--- config.mk ---
export PLATFORM = asap7
export DESIGN_NAME = alu_mdu_seq
export DESIGN_NICKNAME = d
export VERILOG_FILES = /design/src/rtl/alu_mdu_seq.sv
export SDC_FILE = /design/constraint.sdc
export NUM_CORES = 1
export LEC_CHECK = 0
export BUFFER_PORTS_ARGS = -buffer_cell BUFx4_ASAP7_75t_R
export CORE_UTILIZATION = 40
export CORNER = TC
export CTS_CLUSTER_SIZE = 20
export DETAILED_ROUTE_END_ITERATION = 10
export GPL_TIMING_DRIVEN = 0
export PLACE_DENSITY_LB_ADDON = 0.05
export RECOVER_POWER = 25
export SYNTH_ARGS = -nofsm -noshare
export SYNTH_HDL_FRONTEND = slang
export SYNTH_SLANG_ARGS = --single-unit
--- constraint.sdc ---
# times in ps, capacitances in fF
create_clock -name clk -period 1280 [get_ports clk]
set_clock_uncertainty 20 [all_clocks]
set_input_delay 256 -clock clk [delete_from_list [all_inputs] [get_ports clk]]
set_output_delay 256 -clock clk [all_outputs]
set_load 5 [all_outputs]
--- src/rtl/alu_mdu_seq.sv ---
// Sequential ALU with an iterative MIPS-style multiply/divide unit (HI/LO).
// Single-cycle ops register their result directly; MULT/DIV iterate one bit per cycle.
module alu_mdu_seq #(
    parameter int WIDTH = 32,
    parameter int OP_W  = 4
) (
    input  logic             clk,
    input  logic             rst,
    input  logic             in_valid,
    output logic             in_ready,
    input  logic [WIDTH-1:0] A,
    input  logic [WIDTH-1:0] B,
    input  logic [OP_W-1:0]  AluOp,
    output logic             out_valid,
    input  logic             out_ready,
    output logic [WIDTH-1:0] res,
    output logic             zero,
    output logic             ovf,
    output logic             div0,
    output logic [1:0]       dbg_state
);
    // Handshake: a transfer happens on a rising edge where valid && ready are both high;
    // in_valid is ignored while in_ready is low, and res/flags stay frozen while out_valid && !out_ready.
    localparam int SH_W = $clog2(WIDTH);

    localparam logic [OP_W-1:0] OP_AND  = OP_W'(0);
    localparam logic [OP_W-1:0] OP_OR   = OP_W'(1);
    localparam logic [OP_W-1:0] OP_ADD  = OP_W'(2);
    localparam logic [OP_W-1:0] OP_XOR  = OP_W'(3);
    localparam logic [OP_W-1:0] OP_NOR  = OP_W'(4);
    localparam logic [OP_W-1:0] OP_SLL  = OP_W'(5);
    localparam logic [OP_W-1:0] OP_SUB  = OP_W'(6);
    localparam logic [OP_W-1:0] OP_SLT  = OP_W'(7);
    localparam logic [OP_W-1:0] OP_SRL  = OP_W'(8);
    localparam logic [OP_W-1:0] OP_SRA  = OP_W'(9);
    localparam logic [OP_W-1:0] OP_MULTU = OP_W'(10);
    localparam logic [OP_W-1:0] OP_MULT = OP_W'(11);
    localparam logic [OP_W-1:0] OP_DIVU = OP_W'(12);
    localparam logic [OP_W-1:0] OP_DIV  = OP_W'(13);
    localparam logic [OP_W-1:0] OP_MFHI = OP_W'(14);
    localparam logic [OP_W-1:0] OP_MFLO = OP_W'(15);

    typedef enum logic [1:0] {S_IDLE, S_MUL, S_DIV, S_DONE} state_t;

    state_t               state;
    logic [WIDTH-1:0]     hi, lo, opb;
    logic [2*WIDTH-1:0]   p;
    logic [SH_W-1:0]      cnt;
    logic                 neg_lo, neg_hi, is_div;

    logic                 accept, is_mul_op, is_div_op, signed_op, a_neg, b_neg;
    logic [WIDTH-1:0]     a_mag, b_mag, add_sum, sub_diff, alu_res;
    logic                 alu_ovf;
    logic [SH_W-1:0]      shamt;
    logic [WIDTH:0]       mul_sum, div_shift, div_sub;
    logic                 div_ge;
    logic [2*WIDTH-1:0]   mul_next, div_next, prod_fix;
    logic [WIDTH-1:0]     quo_fix, rem_fix, fin_hi, fin_lo;

    assign in_ready  = (state == S_IDLE) && (!out_valid || out_ready);
    assign accept    = in_valid && in_ready;
    assign dbg_state = state;

    assign is_mul_op = (AluOp == OP_MULTU) || (AluOp == OP_MULT);
    assign is_div_op = (AluOp == OP_DIVU) || (AluOp == OP_DIV);
    assign signed_op = (AluOp == OP_MULT) || (AluOp == OP_DIV);
    assign a_neg     = signed_op && A[WIDTH-1];
    assign b_neg     = signed_op && B[WIDTH-1];
    assign a_mag     = a_neg ? -A : A;
    assign b_mag     = b_neg ? -B : B;

    assign add_sum  = A + B;
    assign sub_diff = A - B;
    assign shamt    = B[SH_W-1:0];

    always_comb begin
        alu_res = '0;
        alu_ovf = 1'b0;
        case (AluOp)
            OP_AND: alu_res = A & B;
            OP_OR:  alu_res = A | B;
            OP_ADD: begin
                alu_res = add_sum;
                alu_ovf = (A[WIDTH-1] == B[WIDTH-1]) && (add_sum[WIDTH-1] != A[WIDTH-1]);
            end
            OP_XOR: alu_res = A ^ B;
            OP_NOR: alu_res = ~(A | B);
            OP_SLL: alu_res = A << shamt;
            OP_SUB: begin
                alu_res = sub_diff;
                alu_ovf = (A[WIDTH-1] != B[WIDTH-1]) && (sub_diff[WIDTH-1] != A[WIDTH-1]);
            end
            OP_SLT:  alu_res = {{(WIDTH-1){1'b0}}, $signed(A) < $signed(B)};
            OP_SRL:  alu_res = A >> shamt;
            OP_SRA:  alu_res = $signed(A) >>> shamt;
            OP_MFHI: alu_res = hi;
            OP_MFLO: alu_res = lo;
            default: alu_res = '0;
        endcase
    end

    // Shift-add multiplier: p = {partial, multiplier}; restoring divider: p = {remainder, quotient}.
    assign mul_sum   = {1'b0, p[2*WIDTH-1:WIDTH]} + (p[0] ? {1'b0, opb} : {(WIDTH+1){1'b0}});
    assign mul_next  = {mul_sum, p[WIDTH-1:1]};
    assign div_shift = {p[2*WIDTH-1:WIDTH], p[WIDTH-1]};
    assign div_sub   = div_shift - {1'b0, opb};
    assign div_ge    = div_shift >= {1'b0, opb};
    assign div_next  = {(div_ge ? div_sub[WIDTH-1:0] : div_shift[WIDTH-1:0]), p[WIDTH-2:0], div_ge};

    assign prod_fix = neg_lo ? -p : p;
    assign quo_fix  = neg_lo ? -p[WIDTH-1:0] : p[WIDTH-1:0];
    assign rem_fix  = neg_hi ? -p[2*WIDTH-1:WIDTH] : p[2*WIDTH-1:WIDTH];
    assign fin_hi   = is_div ? rem_fix : prod_fix[2*WIDTH-1:WIDTH];
    assign fin_lo   = is_div ? quo_fix : prod_fix[WIDTH-1:0];

    always_ff @(posedge clk or posedge rst) begin
        if (rst) begin
            state     <= S_IDLE;
            hi        <= '0;
            lo        <= '0;
            opb       <= '0;
            p         <= '0;
            cnt       <= '0;
            neg_lo    <= 1'b0;
            neg_hi    <= 1'b0;
            is_div    <= 1'b0;
            out_valid <= 1'b0;
            res       <= '0;
            zero      <= 1'b0;
            ovf       <= 1'b0;
            div0      <= 1'b0;
        end else begin
            if (out_valid && out_ready) out_valid <= 1'b0;
            case (state)
                S_IDLE: begin
                    if (accept) begin
                        cnt <= '0;
                        if (is_mul_op || (is_div_op && (B != '0))) begin
                            p      <= {{WIDTH{1'b0}}, a_mag};
                            opb    <= b_mag;
                            neg_lo <= a_neg ^ b_neg;
                            neg_hi <= a_neg;
                            is_div <= is_div_op;
                            state  <= is_div_op ? S_DIV : S_MUL;
                        end else if (is_div_op) begin
                            hi        <= A;
                            lo        <= '1;
                            res       <= '1;
                            zero      <= 1'b0;
                            ovf       <= 1'b0;
                            div0      <= 1'b1;
                            out_valid <= 1'b1;
                        end else begin
                            res       <= alu_res;
                            zero      <= (alu_res == '0);
                            ovf       <= alu_ovf;
                            div0      <= 1'b0;
                            out_valid <= 1'b1;
                        end
                    end
                end
                S_MUL, S_DIV: begin
                    p   <= (state == S_DIV) ? div_next : mul_next;
                    cnt <= cnt + 1'b1;
                    if (cnt == SH_W'(WIDTH-1)) state <= S_DONE;
                end
                S_DONE: begin
                    hi        <= fin_hi;
                    lo        <= fin_lo;
                    res       <= fin_lo;
                    zero      <= (fin_lo == '0);
                    ovf       <= 1'b0;
                    div0      <= 1'b0;
                    out_valid <= 1'b1;
                    state     <= S_IDLE;
                end
                default: state <= S_IDLE;
            endcase
        end
    end
endmodule

==> reports/qor.txt, run 1 <==
status: finished, final reports clean
DRC Markers: 0
Detailed Place HPWL: 15600 um
Die ar.: 1230 sq um
routed vias: 42663
peak supply drop: 0.00157 V
first-pass GRT wire length: 25400 um
Top FF cell, synth: DFFASRHQNx1
Pins Over Slew Limit: 0
Nets: 4059
Resize count post-CTS: 0
Crit. End Element: flop
switching share of power: 45.8%
WL final: 19200 um
CP required: 1339 ps
Final period util: 79.5%
Worst Tran Pin Value: 292 ps
final setup fails: 0
first-pass detailed-route iteration total: 4
initial cell density of the core: 40.2%
Clock Tree Buf Depth: 3
Psw: 0.967 mW
Worst slew margin: 8.63%
post-CTS setup buffers: 0
Routed WL per cell: 4.46 um
Layout area overhead: 7.29%
Reg power frac: 18.5%
H-tree depth: 1
Clk pwr share: 7.9%
Fin Hold WS: 36.6 ps
total power: 2.11 mW
initial drt markers: 1246
die height: 35.1 um
area post-placement: 465 sq um
I/O Buffers: 76
synth unique cells: 43
Int Pwr: 1.15 mW
Max Fclk: 982 MHz
routability cong.: 0.694
post-synthesis cell count: 3679
Filler cells: 6133
Via density: 9.94
vias in the first global route: 33457
endpoints failing hold: 0
Total GRT Usage: 17.9%
Routed Antenna Nets: 0
Core ar.: 1090 sq um
Multi-input gate area: 324 sq um
Syn Area/Cell: 0.119 sq um
TritonCTS buffer count: 15
Yosys reg bits: 206
share of cells above drive strength 1: 45.4%
Final Core Density: 43.1%
CP Launch Type: flop
Lkg Pwr: 366 nW
Min Clock Period, post-route: 1018 ps
clk root buf: BUFx8
# clock sinks: 206
RSZ-0062 raised after global routing: no
Storage cell area: 78.1 sq um
pin count of the biggest net entering global routing: 51
CTS tree: done
GRT Residual Overflow: 0
sequential area share after synthesis: 17.8%
final instance area: 470 sq um
Comb pwr share: 73.7%
Max Cap Violations: 0
Worst EP arrival: 1077 ps
diodes inserted: 0
worst-skew pair later-pin latency: 90 ps
mapped cell area: 438 sq um
Clk pin slew, worst setup/hold paths: 16 ps
# rows: 122
Hold Path Class: reg2reg
Crit Path Max Fanout: 10
WS Path Type: reg2reg
PwrDens: 4500 nW/um^2
Synth async-reset ratio: 100%
setup TNS: 0 ps
die width: 35.1 um
Hold-fix buffers, CTS: 0
Ys Warns: 1
Ports: 111
power groups by stage:
stage | logic, mW | clock network [mW] | registers, mW
2_1_floorplan | 1.27 | 0 | 0.383
3_3_place_gp | 1.53 | 0 | 0.397
3_5_place_dp | 1.54 | 0 | 0.394
4_1_cts | 1.54 | 0.166 | 0.389
5_1_grt | 1.60 | 0.172 | 0.395
6_report | 1.56 | 0.166 | 0.390
Yosys cell counts (all sizes together), types with 9 or more instances:
| cell type | count | area (sq um) |
|---|---|---|
| BUF | 356 | 26.1 |
| AO21 | 349 | 30.5 |
| XNOR2 | 263 | 42.2 |
| AND2 | 253 | 22.1 |
| NAND2 | 226 | 19.8 |
| OA211 | 226 | 26.4 |
| OA21 | 224 | 22.9 |
| INV | 222 | 9.71 |
| DFFASRHQN | 206 | 78.1 |
| AND3 | 149 | 13.0 |
| OR3 | 144 | 12.6 |
| AOI21 | 125 | 14.6 |
| MAJ | 115 | 15.1 |
| NOR2 | 110 | 9.62 |
| OR2 | 101 | 8.84 |
| OAI21 | 68 | 7.93 |
| AND4 | 67 | 6.84 |
| AO221 | 54 | 7.87 |
| XOR2 | 47 | 7.54 |
| AO32 | 44 | 5.13 |
| OA22 | 43 | 6.27 |
| AOI211 | 38 | 6.65 |
| AND5 | 30 | 3.50 |
| OR4 | 29 | 2.96 |
| AO222 | 27 | 4.72 |
| AO22 | 27 | 3.54 |
| AOI22 | 17 | 2.48 |
| OAI22 | 17 | 2.48 |
| NAND3 | 13 | 2.08 |
| AO211 | 12 | 2.80 |
| OR5 | 12 | 1.40 |
| AOI221 | 11 | 2.25 |
| OA222 | 11 | 1.92 |
| OA33 | 10 | 1.46 |
| NOR3 | 9 | 1.44 |
registers in the layout, summed over array words and instances, names as in the netlist:
register   cells
cnt            5
dbg_state      2
div0           1
hi            32
is_div         1
lo            32
neg_hi         1
neg_lo         1
opb           32
out_valid      1
ovf            1
p             64
res           32
zero           1
area by class of cell:
class / count / area share [%]
buffer: 356 / 5.56
timing repair buffer: 80 / 1.79
tie: 206 / 1.92
multi-input combinational: 2894 / 68.9
sequential: 206 / 16.6
clock buffer: 22 / 1.15
inverter: 222 / 2.07
clock inverter: 2 / 0.0466
tap: 306 / 1.90
worst paths after layout:
check                            start  endpoint  slack (ps)  depth (start not counted)
worst max-delay path              p[0]     p[60]         262                         23
worst min-delay path            res[6]    res[6]          37                          1
worst max register to register    p[0]     p[60]         262                         23
worst min register to register  res[6]    res[6]          37                          1
max in group asynchronous          rst     hi[6]         787                          4
min in group asynchronous          rst     p[27]         186                          2
cells in the final DEF (no fill, tap or decap), drive strengths merged, types with 101 or more instances in the layout:
master     netlist  routed
AND2           253     253
AND3           149     149
AO21           349     349
AOI21          125     125
BUF            356     458
DFFASRHQN      206     206
INV            222     224
MAJ            115     115
NAND2          226     226
NOR2           110     110
OA21           224     224
OA211          226     226
OR2            101     101
OR3            144     144
TIEHI            1     206
XNOR2          263     263
per-layer routing:
metal  wire length [um]  global-route usage (%)  vias up
M1                    -                       -    13686
M2                 7370                    44.6    24516
M3                 8410                    33.1     4135
M4                 3090                    8.43      316
M5                  275                    1.25       10
M6                   24                   0.151        0
M7                    0                       0        -
critical path, cell delays in order (launching register included):
cell and delay (ps):
DFFASRHQNx1 55, BUFx2 39, BUFx2 49, BUFx2 50, BUFx2 49, BUFx2 52, BUFx2 51, BUFx2 63
OR2x2 39, FAx1 46, FAx1 54, NOR2x1 23, MAJx2 28, AOI21x1 15, OA21x2 27, OA22x2 32
OR4x1 53, OA211x2 44, OA31x2 31, OAI22x1 26, AND4x1 37, AO21x1 19, XOR2x2 28, AO222x2 41
stage by stage:
step           worst slack (ps)  instances
3_3_place_gp                193       4266
4_1_cts                     277       4294
6_report                    262       4294
3_5_place_dp                209       4270
5_1_grt                     236       4294
2_1_floorplan               349       3884
logic make-up after synthesis:
kind of cell	count (synthesis)	share of synthesized area (%)
AOI/OAI and AO/OA	1320	35.1
xor gates and xnor gates	310	11.4
adders and majority gates	121	3.73
buffers and inverters	578	8.18
DFF	206	17.8
other	1	0.00999
and+or+nand+nor	1143	23.8
No activity file was read; power rests on OpenSTA's default activity.
==> inputs of run 2 (changes only) <==
--- a/config.mk
+++ b/config.mk
@@ -5,6 +5,7 @@
 export SDC_FILE = /design/constraint.sdc
 export NUM_CORES = 1
 export LEC_CHECK = 0
+export ABC_AREA = 1
 export BUFFER_PORTS_ARGS = -buffer_cell BUFx4_ASAP7_75t_R
 export CORE_UTILIZATION = 40
 export CORNER = TC
==> constraint.sdc (replaced) <==
# times in ps, capacitances in fF
create_clock -name clk -period 1000 [get_ports clk]
set_clock_uncertainty 20 [all_clocks]
set_input_delay 200 -clock clk [delete_from_list [all_inputs] [get_ports clk]]
set_output_delay 200 -clock clk [all_outputs]
set_load 5 [all_outputs]
==> reports/qor.txt, run 2 <==
Final period util: 75.7% (was 79.5%)
Worst Tran Pin Value: 343 ps (was 292 ps)
setup slack after layout: 243 ps (was 262 ps)
failing checks: max-slew violations
Synth async-reset ratio: 100% (unchanged)
first-pass detailed-route iteration total: 4 (unchanged)
Detailed Place HPWL: 16700 um (was 15600 um)
CTS tree: done (unchanged)
Lkg Pwr: 376 nW (was 366 nW)
post-place setup slack: 193 ps (was 209 ps)
routability cong.: 0.683 (was 0.694)
initial drt markers: 906 (was 1246)
TritonCTS buffer count: 16 (was 15)
initial cell density of the core: 40.4% (was 40.2%)
Routed Antenna Nets: 0 (unchanged)
Int Pwr: 1.52 mW (was 1.15 mW)
Synth area leader: DFFASRHQNx1 (unchanged)
delay-heaviest family, CP: buffers and inverters (unchanged)
worst path cell trace: INVx1 -> BUFx2 -> BUFx2 -> BUFx2 -> NAND2x1 -> FAx1 -> FAx1 -> INVx1 -> AND3x1 -> NOR2x1 -> INVx1 -> NAND2x1 -> AOI21x1 -> OAI21x1 -> AOI21x1 -> OAI21x1 -> AO21x1 -> AOI21x1 -> OAI21x1 -> NAND2x1 (was BUFx2 -> BUFx2 -> BUFx2 -> BUFx2 -> BUFx2 -> BUFx2 -> BUFx2 -> OR2x2 -> FAx1 -> FAx1 -> NOR2x1 -> MAJx2 -> AOI21x1 -> OA21x2 -> OA22x2 -> OR4x1 -> OA211x2 -> OA31x2 -> OAI22x1 -> AND4x1 -> AO21x1 -> XOR2x2 -> AO222x2)
mapped cell area: 478 sq um (was 438 sq um)
endpoints failing hold: 0 (unchanged)
Syn Area/Cell: 0.106 sq um (was 0.119 sq um)
Die ar.: 1340 sq um (was 1230 sq um)
die height: 36.6 um (was 35.1 um)
post-synthesis cell count: 4504 (was 3679)
Max Fclk: 1320 MHz (was 982 MHz)
Reg power frac: 16.0% (was 18.5%)
pin count of the biggest net entering global routing: 49 (was 51)
Clk pwr share: 7.0% (was 7.9%)
GRT Residual Overflow: 0 (unchanged)
Storage cell area: 78.1 sq um (unchanged)
Min Clock Period, post-route: 757 ps (was 1018 ps)
Nets: 4869 (was 4059)
CP Launch Type: flop (unchanged)
Worst slew margin: -7.16% (was 8.63%)
Total GRT Usage: 17.0% (was 17.9%)
DRC Markers: 0 (unchanged)
synth unique cells: 46 (was 43)
RSZ-0062 raised after global routing: no (unchanged)
routed vias: 43683 (was 42663)
share of cells above drive strength 1: 22.0% (was 45.4%)
I/O Buffers: 60 (was 76)
WS Path Type: reg2reg (unchanged)
Reg with most FFs: p (unchanged)
worst path bufs/invs: 6 (was 7)
Core ar.: 1180 sq um (was 1090 sq um)
CP required: 1054 ps (was 1339 ps)
Psw: 1.64 mW (was 0.967 mW)
H-tree depth: 1 (unchanged)
post-synth top area share: 16.3% (was 17.8%)
Clk pin slew, worst setup/hold paths: 17 ps (was 16 ps)
Worst EP arrival: 811 ps (was 1077 ps)
first-pass GRT wire length: 26300 um (was 25400 um)
status: complete, but fails checks (was finished, final reports clean)
Hold-fix buffers, CTS: 0 (unchanged)
peak supply drop: 0.00256 V (was 0.00157 V)
synth cell count leaders: INVx1 (585), AO21x1 (541), NOR2x1 (511) (was AO21x1 (349), BUFx2 (348), XNOR2x2 (263))
PwrDens: 6210 nW/um^2 (was 4500 nW/um^2)
Filler cells: 7058 (was 6133)
# rows: 127 (was 122)
vias in the first global route: 35278 (was 33457)
Ys Warns: 1 (unchanged)
final setup fails: 0 (unchanged)
commonest non-fill, non-tap cell in the layout: INVx1 (was BUFx2)
Layout area overhead: 6.54% (was 7.29%)
crit-path max cell delay: 98 ps (was 63 ps)
WL M2: 7680 um (was 7370 um)
# clock sinks: 206 (unchanged)
Area contributors post-synth: DFFASRHQNx1 (16%), AO21x1 (9.9%), NOR2x1 (9.4%), NAND2x1 (9.1%), OAI21x1 (8.2%) (was DFFASRHQNx1 (18%), XNOR2x2 (9.6%), AO21x1 (7.0%), OA211x2 (6.0%), BUFx2 (5.8%))
Pins Over Slew Limit: 34 (was 0)
total power: 3.16 mW (was 2.11 mW)
M3 WL: 8950 um (was 8410 um)
sequential area share after synthesis: 16.3% (was 17.8%)
WL final: 19800 um (was 19200 um)
Crit. End Element: flop (unchanged)
DR WL M4: 2650 um (was 3090 um)
Yosys reg bits: 206 (unchanged)
worst-skew pair later-pin latency: 93 ps (was 90 ps)
Routed WL per cell: 3.86 um (was 4.46 um)
diodes inserted: 0 (unchanged)
Crit Path Max Fanout: 10 (unchanged)
CP max stage cell: DFFASRHQNx1 (was BUFx2)
Hold Path Class: reg2reg (unchanged)
Top FF cell, synth: DFFASRHQNx1 (unchanged)
die width: 36.6 um (was 35.1 um)
Clock Tree Buf Depth: 3 (unchanged)
Max Cap Violations: 0 (unchanged)
Largest register FFs: 64 (unchanged)
Resize count post-CTS: 0 (unchanged)
switching share of power: 51.8% (was 45.8%)
Ports: 111 (unchanged)
post-CTS setup buffers: 0 (unchanged)
Multi-input gate area: 355 sq um (was 324 sq um)
commonest non-fill, non-tap cells in the layout: INVx1 (585), AO21x1 (541), NOR2x1 (511) (was BUFx2 (354), AO21x1 (349), XNOR2x2 (263))
most numerous cell in the Yosys netlist: INVx1 (was AO21x1)
Via density: 8.54 (was 9.94)
clk root buf: BUFx8 (unchanged)
Comb pwr share: 77.0% (was 73.7%)
[run 2: changes by cell type in the layout (fill, tap and decap cells not counted), sizes merged, moves of 120 or more]
| cell | change |
|---|---|
| NOR2 | +405 |
| INV | +370 |
| OA211 | -219 |
| XNOR2 | -211 |
| AOI21 | +189 |
| BUF | -120 |
| NAND2 | +272 |
| AO21 | +192 |
| OAI21 | +270 |
[run 2: power groups by stage]
stage	Sequential, mW	Combinational [mW]	Clock, mW
3_3_place_gp	0.511	2.40	0
5_1_grt	0.511	2.52	0.231
2_1_floorplan	0.490	2.00	0
3_5_place_dp	0.507	2.41	0
6_report	0.505	2.44	0.221
4_1_cts	0.503	2.41	0.224
[run 2: logic make-up after synthesis]
group | synth area share [%]
other | 0.00915
buffers and inverters | 9.36
AOI/OAI and AO/OA | 34.3
DFF | 16.3
adders and majority gates | 0.394
xor gates and xnor gates | 6.11
and+or+nand+nor | 33.5
[run 2: final timing paths]
| path | from | to | cells past startpoint | slack (ps) |
|---|---|---|---|---|
| max | p[0] | p[62] | 20 | 243 |
| min | res[0] | res[0] | 1 | 38 |
| max reg2reg | p[0] | p[62] | 20 | 243 |
| min reg2reg | res[0] | res[0] | 1 | 38 |
| max in group asynchronous | rst | res[25] | 5 | 392 |
| min in group asynchronous | rst | cnt[3] | 2 | 169 |
[run 2: layer usage]
layer | global-route usage [%] | vias to the layer above | share of wire [%]
M7 | 0 | - | 0.010
M6 | 0.295 | 2 | 0.24
M5 | 2.28 | 20 | 2.1
M4 | 7.64 | 262 | 13
M3 | 32.5 | 3135 | 45
M2 | 40.6 | 25067 | 39
M1 | - | 15197 | -
[run 2: through the flow]
step,util [%],TNS (ps),std cells,hold WS [ps],area [sq um]
after global placement,42.5,-4620,5087,38.4,502
after global routing,43.0,0,5118,40.1,509
after floorplan,-,0,4709,36.0,487
final,43.0,0,5118,38.1,509
after CTS,43.1,0,5118,38.5,510
after detailed placement,42.6,0,5091,38.9,504
[run 2: final cells by class]
cell class	count	share of cell area, %
clock inverters	8	0.189
inverters	587	5.05
multi-input cells	3455	69.7
repair buffers	64	1.33
well taps	318	1.82
flip-flops and latches	206	15.3
plain buffers	255	3.73
tie cells	206	1.77
clock buffers	19	1.03
==> inputs of run 3 (changes only) <==
==> constraint.sdc (replaced) <==
# times in ps, capacitances in fF
create_clock -name clk -period 630 [get_ports clk]
set_clock_uncertainty 20 [all_clocks]
set_input_delay 126 -clock clk [delete_from_list [all_inputs] [get_ports clk]]
set_output_delay 126 -clock clk [all_outputs]
set_load 5 [all_outputs]
==> reports/qor.txt, run 3 (synthesis results as in run 2) <==
Worst path depth: 20 (unchanged)
Routed WL per cell: 3.86 um (about the same)
Clk pin slew, worst setup/hold paths: 19 ps (was 17 ps)
final setup fails: 0 (unchanged)
die width: 36.6 um (unchanged)
Via density: 8.51 (was 8.54)
share of cells above drive strength 1: 22.2% (was 22.0%)
die height: 36.6 um (unchanged)
Reg with most FFs: p (unchanged)
CP startpoint: B[1] (was p[0])
routed vias: 43581 (was 43683)
Layout area overhead: 6.78% (was 6.54%)
I/O Buffers: 60 (unchanged)
CP max stage cell: BUFx2 (was DFFASRHQNx1)
DRC Markers: 0 (unchanged)
Lkg Pwr: 379 nW (was 376 nW)
WL final: 19800 um (about the same)
vias in the first global route: 35156 (was 35278)
Filler cells: 7183 (was 7058)
Nets: 4874 (was 4869)
Die ar.: 1340 sq um (unchanged)
endpoints failing hold: 0 (unchanged)
CP required: 676 ps (was 1054 ps)
crit-path max cell delay: 43 ps (was 98 ps)
first-pass detailed-route iteration total: 5 (was 4)
CTS tree: done (unchanged)
# rows: 127 (unchanged)
pin count of the biggest net entering global routing: 66 (was 49)
worst-skew pair later-pin latency: 92 ps (was 93 ps)
worst r2r src: p[31] (was p[0])
peak supply drop: 0.00380 V (was 0.00256 V)
Worst Tran Pin Value: 414 ps (was 343 ps)
CP Launch Type: input port (was flop)
WS Path Type: in2reg (was reg2reg)
Worst EP arrival: 670 ps (was 811 ps)
clk root buf: BUFx8 (unchanged)
diodes inserted: 0 (unchanged)
Core ar.: 1180 sq um (unchanged)
failing checks: max-slew violations (unchanged)
PwrDens: 9890 nW/um^2 (was 6210 nW/um^2)
Ports: 111 (unchanged)
Max Cap Violations: 0 (unchanged)
hold_sp: res[0] (unchanged)
worst path cell trace: BUFx4 -> BUFx2 -> NOR2x2 -> NAND2x2 -> NOR2x2 -> NAND2x1 -> NOR3x1 -> AND3x2 -> AND3x4 -> AND3x4 -> NAND2x2 -> NOR2x2 -> AOI21x1 -> BUFx3 -> OAI21x1 -> BUFx6f -> INVx2 -> BUFx2 -> NAND2x1 -> OAI21x1 (was INVx1 -> BUFx2 -> BUFx2 -> BUFx2 -> NAND2x1 -> FAx1 -> FAx1 -> INVx1 -> AND3x1 -> NOR2x1 -> INVx1 -> NAND2x1 -> AOI21x1 -> OAI21x1 -> AOI21x1 -> OAI21x1 -> AO21x1 -> AOI21x1 -> OAI21x1 -> NAND2x1)
Crit. End Element: flop (unchanged)
status: complete, but fails checks (unchanged)
Final period util: 99.0%
Min Clock Period, post-route: 624 ps
Detailed Place HPWL: 16700 um (about the same)
worst hold path cell count: 1 (unchanged)
H-tree depth: 1 (unchanged)
Max Fclk: 1600 MHz
Routed Antenna Nets: 0 (unchanged)
# clock sinks: 206 (unchanged)
commonest non-fill, non-tap cell in the layout: INVx1 (unchanged)
GRT Residual Overflow: 0 (unchanged)
Crit Path Max Fanout: 10 (unchanged)
initial cell density of the core: 40.4% (unchanged)
delay-heaviest family, CP: simple AND/OR/NAND/NOR gates (was buffers and inverters)
initial drt markers: 831 (was 906)
Clock Tree Buf Depth: 3 (unchanged)
worst path bufs/invs: 6 (unchanged)
R2R cell count: 17 (was 20)
routability cong.: 0.688 (was 0.683)
Total GRT Usage: 17.1% (was 17.0%)
Hold-fix buffers, CTS: 0 (unchanged)
Hold Path Class: reg2reg (unchanged)
CP most frequent cell: NOR2x2
commonest non-fill, non-tap cells in the layout: INVx1 (582), AO21x1 (541), NOR2x1 (511) (was INVx1 (585), AO21x1 (541), NOR2x1 (511))
first-pass GRT wire length: 26400 um (was 26300 um)
Worst slew margin: -29.5% (was -7.16%)
setup TNS: 0 ps (unchanged)
Pins Over Slew Limit: 41 (was 34)
Largest register FFs: 64 (unchanged)
TritonCTS buffer count: 16 (unchanged)
Final Core Density: 43.1% (was 43.0%)
[run 3: area by class of cell]
cell class / count / area, sq um / share of cell area [%]
multi-input cells: 3455 / 355 / 69.6
flip-flops and latches: 206 / 78.1 / 15.3
repair buffers: 74 / 7.86 / 1.54
plain buffers: 250 / 18.7 / 3.66
inverters: 587 / 25.8 / 5.05
clock buffers: 23 / 6.18 / 1.21
clock inverters: 4 / 0.350 / 0.0686
tie cells: 206 / 9.01 / 1.77
well taps: 318 / 9.27 / 1.82
[run 3: path summary, 6_finish.rpt]
kind                           end  slack [ps]
setup / recovery           res[29]           6
hold / removal              res[0]          38
setup reg to reg             p[48]          14
hold reg to reg             res[0]          38
max in group asynchronous   res[6]          33
min in group asynchronous   cnt[0]         125
[run 3: stage by stage]
| step | instance area (sq um) | hold WS, ps | power, mW | std cells | setup WS (ps) |
|---|---|---|---|---|---|
| after floorplan | 487 | 36.0 | 3.95 | 4709 | 33.7 |
| after global placement | 502 | 38.8 | 4.61 | 5087 | -117 |
| after detailed placement | 504 | 39.1 | 4.62 | 5090 | -119 |
| after CTS | 511 | 29.1 | 5.01 | 5119 | 1.79 |
| after global routing | 510 | 39.7 | 5.20 | 5123 | -1.08 |
| final | 510 | 38.0 | 5.05 | 5123 | 6.08 |
[run 3: what timing repair did]
item                       4_1_cts  5_1_grt
setup endpoints to repair       45       54
gates resized for setup          4        2
pin swaps                        2        4
setup buffers                    4        7
[run 3: power breakdown]
group	leakage (nW)	internal, mW	total (mW)	switching [mW]
combinational	333	1.59	3.88	2.29
clock	9.99	0.208	0.375	0.166
sequential	35.3	0.654	0.799	0.145
total	379	2.45	5.05	2.60
[run 3: layer usage]
layer	global-route usage, %	vias up	wire (um)	part of all wire [%]
M7	0	-	0	0
M5	2.20	4	408	2.1
M6	0	0	1	0.0051
M2	40.8	24920	7710	39
M1	-	15207	-	-
M3	32.6	3198	8940	45
M4	7.76	252	2700	14
